### src/rtl/lsu_mem_stage.sv
// lsu_mem_stage: MEM-stage load/store unit for a pipelined RISC-V datapath.
// Runs one memory access per EX/MEM request over a req/ack data-memory bus.
// The pipeline is stalled until the access completes or times out. Load data
// is returned aligned and sign/zero-extended.
//
// Parameters:
//   TIMEOUT     max REQ cycles waited for dmem_ack before bus_error (1..255)
// Ports:
//   clock, reset        rising-edge clock, synchronous active-high reset
//   mem_read/mem_write  access request from EX/MEM (write wins)
//   funct3              000 B, 001 H, 010 W, 100 BU, 101 HU, others W
//   alu_result          byte address
//   write_data          store data (rs2)
//   dmem_rdata/dmem_ack memory read word and 1-cycle completion pulse
//   stall               combinational pipeline freeze
//   read_data           registered load result to MEM/WB
//   dmem_req/we/addr/wdata/be  registered memory request
//   bus_error           1-cycle pulse on timeout
//   misalign            1-cycle pulse on a trapped misaligned access
// Build option:
//   LSU_MISALIGN_TRAP_EN  defined: misaligned H/W accesses are trapped (no
//                         request, misalign pulse). Undefined: the address is
//                         forced aligned and misalign is tied low.
module lsu_mem_stage #(
   parameter int unsigned TIMEOUT = 16
) (
   input  logic        clock,
   input  logic        reset,
   input  logic        mem_read,
   input  logic        mem_write,
   input  logic [2:0]  funct3,
   input  logic [31:0] alu_result,
   input  logic [31:0] write_data,
   input  logic [31:0] dmem_rdata,
   input  logic        dmem_ack,
   output logic        stall,
   output logic [31:0] read_data,
   output logic        dmem_req,
   output logic        dmem_we,
   output logic [31:0] dmem_addr,
   output logic [31:0] dmem_wdata,
   output logic [3:0]  dmem_be,
   output logic        bus_error,
   output logic        misalign
);

   typedef enum logic [1:0] {S_IDLE, S_REQ, S_DONE} state_t;

   state_t      r_state, w_next;
   logic [7:0]  r_cnt;
   logic [2:0]  r_f3;
   logic [1:0]  r_off;
   logic        w_access, w_start, w_is_b, w_is_h, w_timeout;
   logic [1:0]  w_off;
   logic [3:0]  w_be;
   logic [31:0] w_wdata, w_load;
   logic [7:0]  w_byte;
   logic [15:0] w_half;

   assign w_access  = mem_read | mem_write;
   assign w_is_b    = (funct3 == 3'b000) || (funct3 == 3'b100);
   assign w_is_h    = (funct3 == 3'b001) || (funct3 == 3'b101);
   assign w_timeout = (r_cnt == 8'(TIMEOUT - 1));

`ifdef LSU_MISALIGN_TRAP_EN
   logic w_mis, r_hold, r_misalign;
   assign w_mis    = (w_is_h & alu_result[0]) |
                     (~w_is_b & ~w_is_h & (alu_result[1:0] != 2'b00));
   // After a trap the same access stays on the inputs until the pipeline
   // flushes it; r_hold blocks it from re-trapping or being issued.
   assign w_start  = (r_state == S_IDLE) & w_access & ~w_mis & ~r_hold;
   assign misalign = r_misalign;
`else
   assign w_start  = (r_state == S_IDLE) & w_access;
   assign misalign = 1'b0;
`endif

   // Lane offset: half accesses drop bit 0 and words drop both bits, which is
   // the forced alignment in the default build and a no-op when trapping.
   always_comb begin
      w_off   = 2'b00;
      w_be    = 4'b1111;
      w_wdata = write_data;
      if (w_is_b) begin
         w_off   = alu_result[1:0];
         w_be    = 4'b0001 << alu_result[1:0];
         w_wdata = {4{write_data[7:0]}};
      end else if (w_is_h) begin
         w_off   = {alu_result[1], 1'b0};
         w_be    = alu_result[1] ? 4'b1100 : 4'b0011;
         w_wdata = {2{write_data[15:0]}};
      end
   end

   always_comb begin
      w_byte = dmem_rdata[7:0];
      case (r_off)
         2'd1:    w_byte = dmem_rdata[15:8];
         2'd2:    w_byte = dmem_rdata[23:16];
         2'd3:    w_byte = dmem_rdata[31:24];
         default: w_byte = dmem_rdata[7:0];
      endcase
      w_half = r_off[1] ? dmem_rdata[31:16] : dmem_rdata[15:0];
      case (r_f3)
         3'b000:  w_load = {{24{w_byte[7]}}, w_byte};
         3'b100:  w_load = {24'd0, w_byte};
         3'b001:  w_load = {{16{w_half[15]}}, w_half};
         3'b101:  w_load = {16'd0, w_half};
         default: w_load = dmem_rdata;
      endcase
   end

   always_ff @(posedge clock) begin
      if (reset) r_state <= S_IDLE;
      else       r_state <= w_next;
   end

   always_comb begin
      w_next = r_state;
      stall  = 1'b0;
      case (r_state)
         S_IDLE: begin
            stall = w_start;
            if (w_start) w_next = S_REQ;
         end
         S_REQ: begin
            stall = 1'b1;
            if (dmem_ack || w_timeout) w_next = S_DONE;
         end
         S_DONE:  w_next = S_IDLE;
         default: w_next = S_IDLE;
      endcase
   end

   always_ff @(posedge clock) begin
      if (reset) begin
         r_cnt      <= '0;
         r_f3       <= '0;
         r_off      <= '0;
         read_data  <= '0;
         dmem_req   <= 1'b0;
         dmem_we    <= 1'b0;
         dmem_addr  <= '0;
         dmem_wdata <= '0;
         dmem_be    <= '0;
         bus_error  <= 1'b0;
`ifdef LSU_MISALIGN_TRAP_EN
         r_hold     <= 1'b0;
         r_misalign <= 1'b0;
`endif
      end else begin
         bus_error <= 1'b0;
`ifdef LSU_MISALIGN_TRAP_EN
         r_misalign <= 1'b0;
         if (r_state == S_IDLE) begin
            r_misalign <= w_access & w_mis & ~r_hold;
            r_hold     <= w_access & (r_hold | w_mis);
         end
`endif
         case (r_state)
            S_IDLE: begin
               if (w_start) begin
                  dmem_req   <= 1'b1;
                  dmem_we    <= mem_write;
                  dmem_addr  <= {alu_result[31:2], 2'b00};
                  dmem_wdata <= w_wdata;
                  dmem_be    <= w_be;
                  r_f3       <= funct3;
                  r_off      <= w_off;
                  r_cnt      <= '0;
               end
            end
            S_REQ: begin
               if (dmem_ack) begin
                  dmem_req <= 1'b0;
                  if (!dmem_we) read_data <= w_load;
               end else if (w_timeout) begin
                  dmem_req  <= 1'b0;
                  bus_error <= 1'b1;
                  if (!dmem_we) read_data <= '0;
               end else begin
                  r_cnt <= r_cnt + 8'd1;
               end
            end
            default: ;
         endcase
      end
   end

endmodule
### config.mk
export PLATFORM = ihp-sg13g2
export DESIGN_NAME = lsu_mem_stage
export DESIGN_NICKNAME = d
export VERILOG_FILES = /design/src/rtl/lsu_mem_stage.sv
export SDC_FILE = /design/constraint.sdc
export NUM_CORES = 1
export LEC_CHECK = 0
export ABC_AREA = 1
export CAP_MARGIN = 0
export CELL_PAD_IN_SITES_DETAIL_PLACEMENT = 1
export CELL_PAD_IN_SITES_GLOBAL_PLACEMENT = 2
export CORE_MARGIN = 17
export CORE_UTILIZATION = 41
export CTS_CLUSTER_SIZE = 6
export DETAILED_ROUTE_END_ITERATION = 10
export DONT_BUFFER_PORTS = 1
export GPL_TIMING_DRIVEN = 0
export PLACE_DENSITY = 0.86
export SKIP_CTS_REPAIR_TIMING = 1
export SYNTH_ARGS = -nofsm -noshare
export SYNTH_HDL_FRONTEND = slang
export SYNTH_SLANG_ARGS = --single-unit
### constraint.sdc
create_clock -name clock -period 3.3 [get_ports clock]
set_clock_uncertainty 0.1 [all_clocks]
set_input_delay 0 -clock clock [delete_from_list [all_inputs] [get_ports clock]]
set_output_delay 0 -clock clock [all_outputs]
set_load 0.03 [all_outputs]
# Word-level counts from Yosys, hierarchy flattened
# Cells that the tools add are included.
dict set report totals {
  ff_bits 116
  out_inout_bits 105
  wordCells 74
}
dict set report classes {
  addsub 1
  eq_ne 16
  shifts 1
  n_mux 27
  bitwise 4
  reduce_logical 14
}
# operator n
set op_table {}
lappend op_table {{$mux W32} 6}
lappend op_table {{$pmux W32 S4} 1}
lappend op_table {{$mux W8} 3}
lappend op_table {{$pmux W8 S3} 1}
lappend op_table {{$mux W16} 1}
lappend op_table {{$pmux W8 S2} 1}
lappend op_table {{$eq A3 B3 Y1 const B} 4}
lappend op_table {{$mux W4} 3}
lappend op_table {{$add A8 B1 Y8 const B} 1}
lappend op_table {{$eq A8 B4 Y1 const B} 1}
lappend op_table {{$mux W2} 4}
lappend op_table {{$ne A2 B2 Y1 const B} 4}
lappend op_table {{$eq A3 B1 Y1 const B} 2}
lappend op_table {{$logic_not A3 Y1} 2}
lappend op_table {{$reduce_and A3 Y1} 2}
lappend op_table {{$eq A2 B1 Y1 const B} 2}
lappend op_table {{$eq A2 B2 Y1 const B} 2}
lappend op_table {{$mux W1} 4}
lappend op_table {{$pmux W1 S2} 2}
lappend op_table {{$pmux W2 S2} 1}
lappend op_table {{$reduce_and A2 Y1} 2}
lappend op_table {{$reduce_and A4 Y1} 1}
lappend op_table {{$reduce_bool A2 Y1} 2}
lappend op_table {{$shl A1 B2 Y4 const A} 1}
lappend op_table {{7 further kinds} 10}

# Logic depth before layout (Yosys ltp)
# Gate-level depths: netlist of run 1.
dict set report logic_depth {
  word_depth 5
  depth_mapped 11
  depth_no_buf 10
}

# Least setup slack after synthesis of run 1
# Ideal clock, no wire load.
dict set report synth_path {
  kind {register -> register}
  startpoint {register r_cnt[0]}
  endpoint {register read_data[22]}
  t_arrival_ps 884
  t_required_ps 3074
  path_slack_ps 2190
  stages_incl_launch_ff 10
  synth_period_minus_slack_ps 1110
  path_cell_list {dfrbpq_1 > nand3_1 > nor2b_2 > nand2_2 > nand2_2 > nand3_1 > buf_4 > buf_8 > nand2_1 > a21oi_1}
}
dict set report synth_via {
  elab_chain_len 3
}
# element line_no
set synth_lines {}
lappend synth_lines {{start, declared} 50} ;# logic [7:0] r_cnt;
lappend synth_lines {{start signal, assigned} 182} ;# r_cnt <= r_cnt + 8'd1;
lappend synth_lines {{$eq A8 B4 Y1} 63} ;# assign w_timeout = (r_cnt == 8'(TIMEOUT - 1));
lappend synth_lines {{$reduce_bool A2 Y1 (no line)} n/a}
lappend synth_lines {{$reduce_and A3 Y1 (no line)} n/a}
lappend synth_lines {{end signal, assigned} 176} ;# if (!dmem_we) read_data <= w_load;
lappend synth_lines {{end, declared} 37} ;# output logic [31:0] read_data,
# Every way passes these cells.
# A chain may end at the register's enable or synchronous reset.

# Final worst setup path of run 1
dict set report layout_path {
  startpoint {register r_state[0]}
  endpoint {register dmem_wdata[14]}
}
dict set report layout_via {
  elab_chain_len 3
}
# element line_no
set layout_lines {}
lappend layout_lines {{start, declared} 49} ;# state_t r_state, w_next;
lappend layout_lines {{start signal, assigned} 115} ;# else r_state <= w_next;
lappend layout_lines {{$logic_not A2 Y1 (*)} {74, 160}}
lappend layout_lines {{$and A1 B1 Y1} 74} ;# assign w_start = (r_state == S_IDLE) & w_access;
lappend layout_lines {{$reduce_and A2 Y1 (no line) (*)} n/a}
lappend layout_lines {{end signal, assigned} 166} ;# dmem_wdata <= w_wdata;
lappend layout_lines {{end, declared} 41} ;# output logic [31:0] dmem_wdata,
# Mark *: on every way between the ends. The rest lies on a longest branch, timed or not.

==> results of run 1 <==
==> cell usage in the layout (no fill, tap or decap), types with 5 or more instances in the layout <==
cell,count
nand2_1,150
dlygate4sd3_1,133
a21oi_1,126
dfrbpq_1,116
tiehi,116
buf_1,78
inv_1,77
o21ai_1,76
buf_8,37
nand3_1,27
a22oi_1,19
nor2_1,17
buf_16,17
buf_2,11
nor2b_1,11
nand2_2,10
buf_4,5
==> state kept, by name (all words and copies together), names as in the netlist <==
register    count
dmem_wdata     32
r_state         2
dmem_req        1
dmem_be         4
bus_error       1
r_cnt           8
read_data      32
dmem_addr      30
dmem_we         1
r_f3            3
r_off           2
==> per-stage QoR <==
| stage | total power [mW] | instances | hold slack (ps) | util [%] |
|---|---|---|---|---|
| CTS | 4.59 | 918 | -400 | 53.7 |
| floorplan | 2.42 | 808 | -39.3 | - |
| global placement | 2.52 | 808 | -18.7 | 45.9 |
| detailed placement | 2.57 | 857 | -16.6 | 47.4 |
| global route | 4.90 | 1051 | 8.19 | 62.5 |
| finish | 4.76 | 1051 | -15.1 | 62.5 |
==> kinds of logic after synthesis <==
| group | Yosys count | synth area share [%] |
|---|---|---|
| other cells | 2 | 0.138 |
| compound gates | 223 | 19.6 |
| simple gates | 233 | 17.8 |
| buf+inv | 117 | 8.49 |
| flops | 116 | 54.0 |
==> worst max-delay path by stage <==
stage | start | to | slack (ps) | cells after the start
after global placement | r_f3[1]$_SDFFE_PP0P_ | read_data[3]$_SDFFE_PP0P_ | 1930 | 8
after detailed placement | r_state[0]$_SDFFE_PP0P_ | dmem_wdata[27]$_SDFFE_PP0P_ | 1580 | 10
after CTS | r_state[0]$_SDFFE_PP0P_ | dmem_wdata[27]$_SDFFE_PP0P_ | 1570 | 10
final | r_state[0]$_SDFFE_PP0P_ | dmem_wdata[14]$_SDFFE_PP0P_ | 1140 | 11
after floorplan | r_cnt[0]$_SDFFE_PP0P_ | read_data[22]$_SDFFE_PP0P_ | 2190 | 9
after global routing | r_state[1]$_SDFFE_PP0P_ | dmem_wdata[14]$_SDFFE_PP0P_ | 1000 | 11
==> power breakdown <==
| part | internal [mW] | total, mW | switching, mW |
|---|---|---|---|
| clock | 1.45 | 2.05 | 0.605 |
| sequential | 2.05 | 2.21 | 0.162 |
| combinational | 0.218 | 0.501 | 0.283 |
==> cell type report <==
type	count	area, µm²	share of cell area, %
Clock buffer	49	1500	9.72
Multi-Input combinational cell	456	3940	25.5
Timing Repair Buffer	182	2530	16.3
Inverter	67	372	2.40
Clock inverter	12	65.3	0.422
Buffer	50	523	3.38
Tie cell	119	864	5.58
Sequential cell	116	5680	36.7
==> critical path, cell delays in order (launching register included) <==
cell and delay [ps]:
dfrbpq_1 180, nor2_1 120, nand2_2 110, buf_2 110, buf_1 160, inv_2 70
buf_1 200, buf_2 150, buf_1 220, o21ai_1 100, a21oi_1 110, dlygate4sd3_1 420
==> routing by layer <==
layer   GRT usage [%]  part of all wire, %  vias up
Metal5              0                0.054        -
Metal4         0.0709                  5.4        2
Metal3           16.5                   41      239
Metal2           26.8                   54     3081
Metal1              -                    -     2985
==> impl_metrics.yaml, run 1 <==
floorplanning:
  coreArea_mm2: 0.0248
  initial_core_util_pct: 42.5
  tap_cells: 0
  die_w_um: 194
  num_rows: 41
  die_y_um: 194
  die_area_mm2: 0.0377
  ios: 209
global_routing:
  grt.total_usage_pct: 10.6
  grt_pass1_wl_um: 43600
  grt_overflow: 0
  antenna_found_initial: 0
  grt_max_degree: 17
  first_global_vias: 5625
routing:
  metal3WireLength_um: 15000
  viasPerCell: 6.00
  dr_wl_metal4_um: 1980
  metal2Wirelength_um: 19800
  drt-initial-drc-count: 378
  wl_per_cell_um: 35.0
  firstDrtPassIters: 5
  num_vias: 6307
  drc: 0
  ant_nets: 0
  wirelength_um: 36800
sta:
  fin_ws_ps: 1140
  clock.fmax_ghz: 0.463
  setup_viol: 0
  slew_headroom_pct: 84.9
  worst_pin_slew_ps: 378
  drv_fanout: 1
  timing.final.crit_share_pct: 65.5
  tns_ps: 0
  rsz0062_at_grt: "no"
  period_needed_ps: 2160
  maxSlewViolCount: 0
  hold-worst-slack_ps: -15.1
  finalHoldViolations: 1
worst_hold_path:
  worstHoldPathType: "in2reg"
  hp-start: "dmem_rdata[31]"
  holdPathEnd: "read_data[7]$_SDFFE_PP0P_"
  hold_depth: 7
setup_path:
  timing.rr.end: "dmem_wdata[14]$_SDFFE_PP0P_"
  end_kind: "register"
  cp.required_ps: 3450
  r2r_cells: 11
  path_max_fanout: 8
  crit_arrival_ps: 2310
  r2r_start: "r_state[0]$_SDFFE_PP0P_"
  crit_type: "reg2reg"
  r2r_slack_ps: 1140
  start_kind: "register"
synthesis:
  synth_top_cell_by_area: "dfrbpq_1"
  synth_seq_cells: 116
  avgSynthCellArea_um2: 15.2
  yosysSeqAreaShare_pct: 54.0
  synth_most_common_cell: "nand2_1"
  synthFlopType: "dfrbpq_1"
  synth_top_area_share_pct: 54.0
  synth_area_mm2: 0.0105
  ys_warn_count: 1
  synthTopCellsByArea: "dfrbpq_1 54%, a21oi_1 11%, nand2_1 10%"
  yosys-top-cells-count: "150 x nand2_1, 126 x a21oi_1, 116 x dfrbpq_1"
  netlist_instances: 691
  yosysUniqueCellTypes: 32
clock_network:
  clock_sinks: 116
  htreeDepth: 5
  cts_buffer_depth: 3
  cts_buffers: 49
  clk_latency_ps: 370
  cts_tree: "done"
  cts_root_buffer: "buf_8"
  clk_pin_slew_ps: 30
power:
  cellPowerDensity_mw_per_mm2: 308
  p_leak_nw: 598
  ir_worst_vdd_v: 0.00426
run:
  max-cap-violations: 0
outcome:
  outcome: "finished with violations"
  violations: "hold timing, fanout limit"
placed_design:
  place_hpwl_um: 24700
  portBuffers: 0
  placed_cell_area_mm2: 0.0117
  place_congestion: 0.612
  pre_cts_slack_ps: 1580
finish:
  fin_nets: 1145
  syn2layout_area_growth_pct: 47.0
  fin_area_mm2: 0.0155
  final.fill_count: 1617
  drive_gt1_share_pct: 8.56
  n_antenna_cell: 0
Note: power is estimated with default switching activity, not from simulation.
==> run 2: changes to the inputs <==
- CORE_UTILIZATION: 41 -> 38
- PLACE_DENSITY: 0.86 -> 0.8
- clock period: 3.3 -> 2.25 ns (I/O delays scaled with it)
==> run 2 against run 1 <==
Net effect:
- setup slack got worse by 1000 ps
- sequential share of layout area unchanged
- final area unchanged
- routed wire length decreased by 8.5%
- count of clock-buffer cells in the layout unchanged
- the flow still finishes with violations (hold timing, fanout limit)
- core utilization decreased by 5.1 points
- critical endpoint is now dmem_wdata[27]$_SDFFE_PP0P_
- fmax increased by 1.4%
- cell count unchanged
- critical path depth unchanged
- sequential power increased by 47%
- first-iteration DRC count decreased by 12%
==> impl_metrics.yaml, run 2 (synthesized netlist as in run 1, its figures left out) <==
routing:
  num_vias: 5977
  wl_per_cell_um: 32.0
  drt-initial-drc-count: 334
  ant_nets: 0
  firstDrtPassIters: 4
  viasPerCell: 5.69
  drc: 0
  wirelength_um: 33700
finish:
  fin_nets: 1145
  syn2layout_area_growth_pct: 47.0
  final_common_cell: "nand2_1"
  reg.largest.list: "dmem_wdata (32), read_data (32), dmem_addr (30)"
  drive_gt1_share_pct: 8.56
  instances_no_fill: 1051
  n_antenna_cell: 0
  fin_area_mm2: 0.0155
  layout_common_cells: "150 x nand2_1, 133 x dlygate4sd3_1, 126 x a21oi_1"
clock_network:
  cts_root_buffer: "buf_8"
  clk_latency_ps: 370
  htreeDepth: 5
  cts_buffers: 49
  clk_pin_slew_ps: 20
  cts_tree: "done"
  cts_buffer_depth: 3
  clock_sinks: 116
outcome:
  outcome: "finished with violations"
  violations: "hold timing, fanout limit"
sta:
  drv_fanout: 1
  timing.final.crit_share_pct: 94.7
  finalHoldViolations: 2
  period_needed_ps: 2130
  worst_pin_slew_ps: 398
  tns_ps: 0
  maxSlewViolCount: 0
  slew_headroom_pct: 84.1
  setup_viol: 0
  clock.fmax_ghz: 0.470
  hold-worst-slack_ps: -29.7
placed_design:
  portBuffers: 0
  place_inst: 857
  place_congestion: 0.607
  placed_cell_area_mm2: 0.0117
  place_hpwl_um: 25000
floorplanning:
  initial_core_util_pct: 39.0
  die_y_um: 200
  coreArea_mm2: 0.0270
  tap_cells: 0
  die_area_mm2: 0.0402
  die_w_um: 200
  num_rows: 43
  ios: 209
power:
  cellPowerDensity_mw_per_mm2: 446
  p_leak_nw: 738
  ir_worst_vdd_v: 0.00711
  p_total_mw: 6.90
global_routing:
  grt_overflow: 0
  use_metal3_pct: 15.8
  grt_pass1_wl_um: 44200
  first_global_vias: 5647
  grt.total_usage_pct: 10.0
  global_route.peak_usage_layer: "Metal2"
  metal2_usage_pct: 25.3
  antenna_found_initial: 0
  grt_max_degree: 17
  metal4_usage_pct: 0.0888
setup_path:
  path_max_fanout: 8
  path_buf_inv: 7
  cpMostUsedCell: "buf_1"
  crit_type: "reg2reg"
  slowest_stage: "dlygate4sd3_1"
  slowest_delay_ps: 400
  crit_arrival_ps: 2280
  end_kind: "register"
  start_kind: "register"
  path_cells: "nor2_1, nand2_2, buf_2, buf_1, inv_2, buf_1, buf_2, buf_1, o21ai_1, a21oi_1, dlygate4sd3_1"
  crit_family: "buffers and inverters"
  cp.required_ps: 2400
run:
  max-cap-violations: 0
worst_hold_path:
  worstHoldPathType: "in2reg"
## run 2: cell counts in the layout (fill, tap and decap cells not counted)
Identical to the previous run, type by type.
## run 2: per-layer routing
layer	part of all wire, %	wire, µm
Metal3	42	14200
Metal5	0.0059	2
Metal4	2.7	914
Metal2	55	18600
## run 2: cell type report
cell class | instances | area (µm²)
Clock inverter | 12 | 65.3
Buffer | 50 | 523
Clock buffer | 49 | 1500
Inverter | 67 | 372
Multi-Input combinational cell | 456 | 3940
Timing Repair Buffer | 182 | 2530
Tie cell | 119 | 864
Fill cell | 1788 | 11500
Sequential cell | 116 | 5680
## run 2: worst min-delay path: cells and delay by family
family | cells | cell delay (ps)
simple gates | 5 | 280
compound gates | 2 | 110
## run 2: final timing paths
check	startpoint	end	slack (ps)	cells after the start
worst max-delay path	r_state[0]$_SDFFE_PP0P_	dmem_wdata[27]$_SDFFE_PP0P_	120	11
worst min register to register	r_cnt[3]$_SDFFE_PP0P_	r_cnt[3]$_SDFFE_PP0P_	210	2
worst max register to register	r_state[0]$_SDFFE_PP0P_	dmem_wdata[27]$_SDFFE_PP0P_	120	11
worst min-delay path	dmem_rdata[15]	read_data[15]$_SDFFE_PP0P_	-30	7
## run 2: metrics by stage
| stage | util [%] | hold slack [ps] | setup slack [ps] |
|---|---|---|---|
| after floorplan | - | -39.3 | 1140 |
| after global placement | 42.2 | -24.5 | 870 |
| after detailed placement | 43.5 | -22.4 | 521 |
| after CTS | 49.3 | -407 | 507 |
| after global routing | 57.3 | 6.11 | -11.4 |
| final | 57.3 | -29.7 | 120 |
## run 2: power by group
part / internal [mW] / switching [mW]
clock: 2.12 / 0.834
sequential: 3.00 / 0.233
combinational: 0.321 / 0.392
total: 5.44 / 1.46
==> run 3: changes to the inputs <==
- SETUP_SLACK_MARGIN: unset -> 0.5
==> run 3 against run 2 <==
Net effect:
- the run still ends with hold timing, fanout limit unresolved
- sequential cell count stayed put
- routed wire length shrank 1.8%
- combinational power fell by 6.0%
- critical path depth unchanged
- final area fell by 1.6%
- worst hold slack got worse by 1.9 ps
- global-route usage is the same
- die area stayed put
- critical path type is now in2reg
==> impl_metrics.yaml, run 3 (synthesized netlist as in run 1, its figures left out) <==
placed_design:
  place_congestion: 0.607
  portBuffers: 0
  place_inst: 857
  place_hpwl_um: 25000
  placed_cell_area_mm2: 0.0117
routing:
  viasPerCell: 5.66
  wirelength_um: 33100
  drc: 0
  drt-initial-drc-count: 278
  metal2Wirelength_um: 18200
  wl_per_cell_um: 32.0
  ant_nets: 0
  dr_wl_metal4_um: 866
  metal3WireLength_um: 14000
  num_vias: 5854
  firstDrtPassIters: 5
floorplanning:
  ios: 209
  initial_core_util_pct: 39.0
  die_w_um: 200
  tap_cells: 0
  num_rows: 43
  coreArea_mm2: 0.0270
  die_y_um: 200
  die_area_mm2: 0.0402
setup_path:
  r2r_slack_ps: 610
  cpMostUsedCell: "nor2_1"
  end_kind: "register"
  crit_type: "in2reg"
  slowest_stage: "dlygate4sd3_1"
  crit_arrival_ps: 1810
  r2r_start: "r_state[0]$_SDFFE_PP0P_"
  r2r_cells: 8
  timing.rr.end: "dmem_wdata[9]$_SDFFE_PP0P_"
  path_max_fanout: 8
  path_cells: "dlygate4sd3_1, nor2_1, buf_2, buf_1, inv_1, buf_1, nor2_1, inv_1, a22oi_1, dlygate4sd3_1, nor2_1"
  crit_family: "buffers and inverters"
  slowest_delay_ps: 400
  path_buf_inv: 7
  start_kind: "input pin"
  cp.required_ps: 2400
clock_network:
  clock_sinks: 116
  htreeDepth: 5
  cts_buffer_depth: 3
  clk_pin_slew_ps: 20
  clk_latency_ps: 360
  cts_root_buffer: "buf_8"
  cts_tree: "done"
  cts_buffers: 49
power:
  p_int_mw: 5.41
  p_comb_share_pct: 9.8
  ir_worst_vdd_v: 0.00940
  cellPowerDensity_mw_per_mm2: 450
  clockPowerShare_pct: 43.0
  p_leak_nw: 750
  pwr-share-seq_pct: 47.2
  switching_share_pct: 21.1
  power_switching_mw: 1.45
worst_hold_path:
  holdPathEnd: "read_data[15]$_SDFFE_PP0P_"
  worstHoldPathType: "in2reg"
  hold_depth: 7
  hp-start: "dmem_rdata[15]"
sta:
  hold-worst-slack_ps: -31.6
  period_needed_ps: 1670
  clock.fmax_ghz: 0.600
  rsz0062_at_grt: "yes"
  finalHoldViolations: 2
  timing.final.crit_share_pct: 74.1
  drv_fanout: 1
  slew_headroom_pct: 86.1
  tns_ps: 0
  maxSlewViolCount: 0
  worst_pin_slew_ps: 348
  setup_viol: 0
finish:
  fin_util_pct: 56.4
  n_antenna_cell: 0
  layout_common_cells: "150 x nand2_1, 125 x a21oi_1, 117 x dlygate4sd3_1"
  final_common_cell: "nand2_1"
  fin_area_mm2: 0.0152
  reg.largest.list: "dmem_wdata (32), read_data (32), dmem_addr (30)"
  syn2layout_area_growth_pct: 44.6
  fin_nets: 1129
  instances_no_fill: 1035
  drive_gt1_share_pct: 9.28
  final.fill_count: 1798
global_routing:
  antenna_found_initial: 0
  metal4_usage_pct: 0.0888
  grt_max_degree: 17
  grt_pass1_wl_um: 44200
  global_route.peak_usage_layer: "Metal2"
  grt_overflow: 0
  first_global_vias: 5647
  metal2_usage_pct: 25.3
  grt.total_usage_pct: 10.0
  use_metal3_pct: 15.8
outcome:
  outcome: "finished with violations"
  violations: "hold timing, fanout limit"
run:
  max-cap-violations: 0
==> run 3: power groups by stage <==
stage	sequential, mW	clock, mW	combinational, mW
after floorplan	3.21	0	0.347
after global placement	3.25	0	0.448
after detailed placement	3.26	0	0.505
after CTS	3.24	2.98	0.509
after global routing	3.25	3.09	0.744
final	3.23	2.95	0.671
==> run 3: through the flow <==
step	total power [mW]	hold WS, ps	setup slack, ps
2_1_floorplan	3.55	-39.3	1140
3_3_place_gp	3.70	-24.5	870
3_5_place_dp	3.76	-22.4	521
4_1_cts	6.73	-407	507
5_1_grt	7.08	-13.1	455
6_report	6.86	-31.6	584
==> run 3: worst max-delay path by stage <==
stage	from	end	depth (start not counted)
after floorplan	r_cnt[0]$_SDFFE_PP0P_	read_data[22]$_SDFFE_PP0P_	9
after global placement	r_f3[1]$_SDFFE_PP0P_	read_data[3]$_SDFFE_PP0P_	8
after detailed placement	r_state[0]$_SDFFE_PP0P_	dmem_wdata[26]$_SDFFE_PP0P_	10
after CTS	r_state[0]$_SDFFE_PP0P_	dmem_wdata[30]$_SDFFE_PP0P_	10
after global routing	reset	dmem_wdata[9]$_SDFFE_PP0P_	9
final	funct3[0]	dmem_be[2]$_SDFFE_PP0P_	11
==> run 3: cell type report <==
| class | count | area (µm²) | share of cell area (%) |
|---|---|---|---|
| plain buffers | 50 | 523 | 3.43 |
| clock buffers | 49 | 1500 | 9.88 |
| clock inverters | 12 | 65.3 | 0.429 |
| inverters | 67 | 372 | 2.44 |
| multi-input cells | 456 | 3940 | 25.9 |
| flip-flops and latches | 116 | 5680 | 37.3 |
| tie cells | 119 | 864 | 5.67 |
| repair buffers | 166 | 2280 | 14.9 |
==> run 3: per-layer routing <==
layer   vias up  part of all wire (%)
Metal1     2941                     -
Metal4        0                   2.6
Metal2     2775                    55
Metal5        -                     0
Metal3      138                    42
==> run 3: tightest hold or removal path: cells and delay by family <==
family | cells | cell delay [ps]
AND/OR/NAND/NOR | 5 | 280
AO/OA/AOI/OAI | 2 | 110
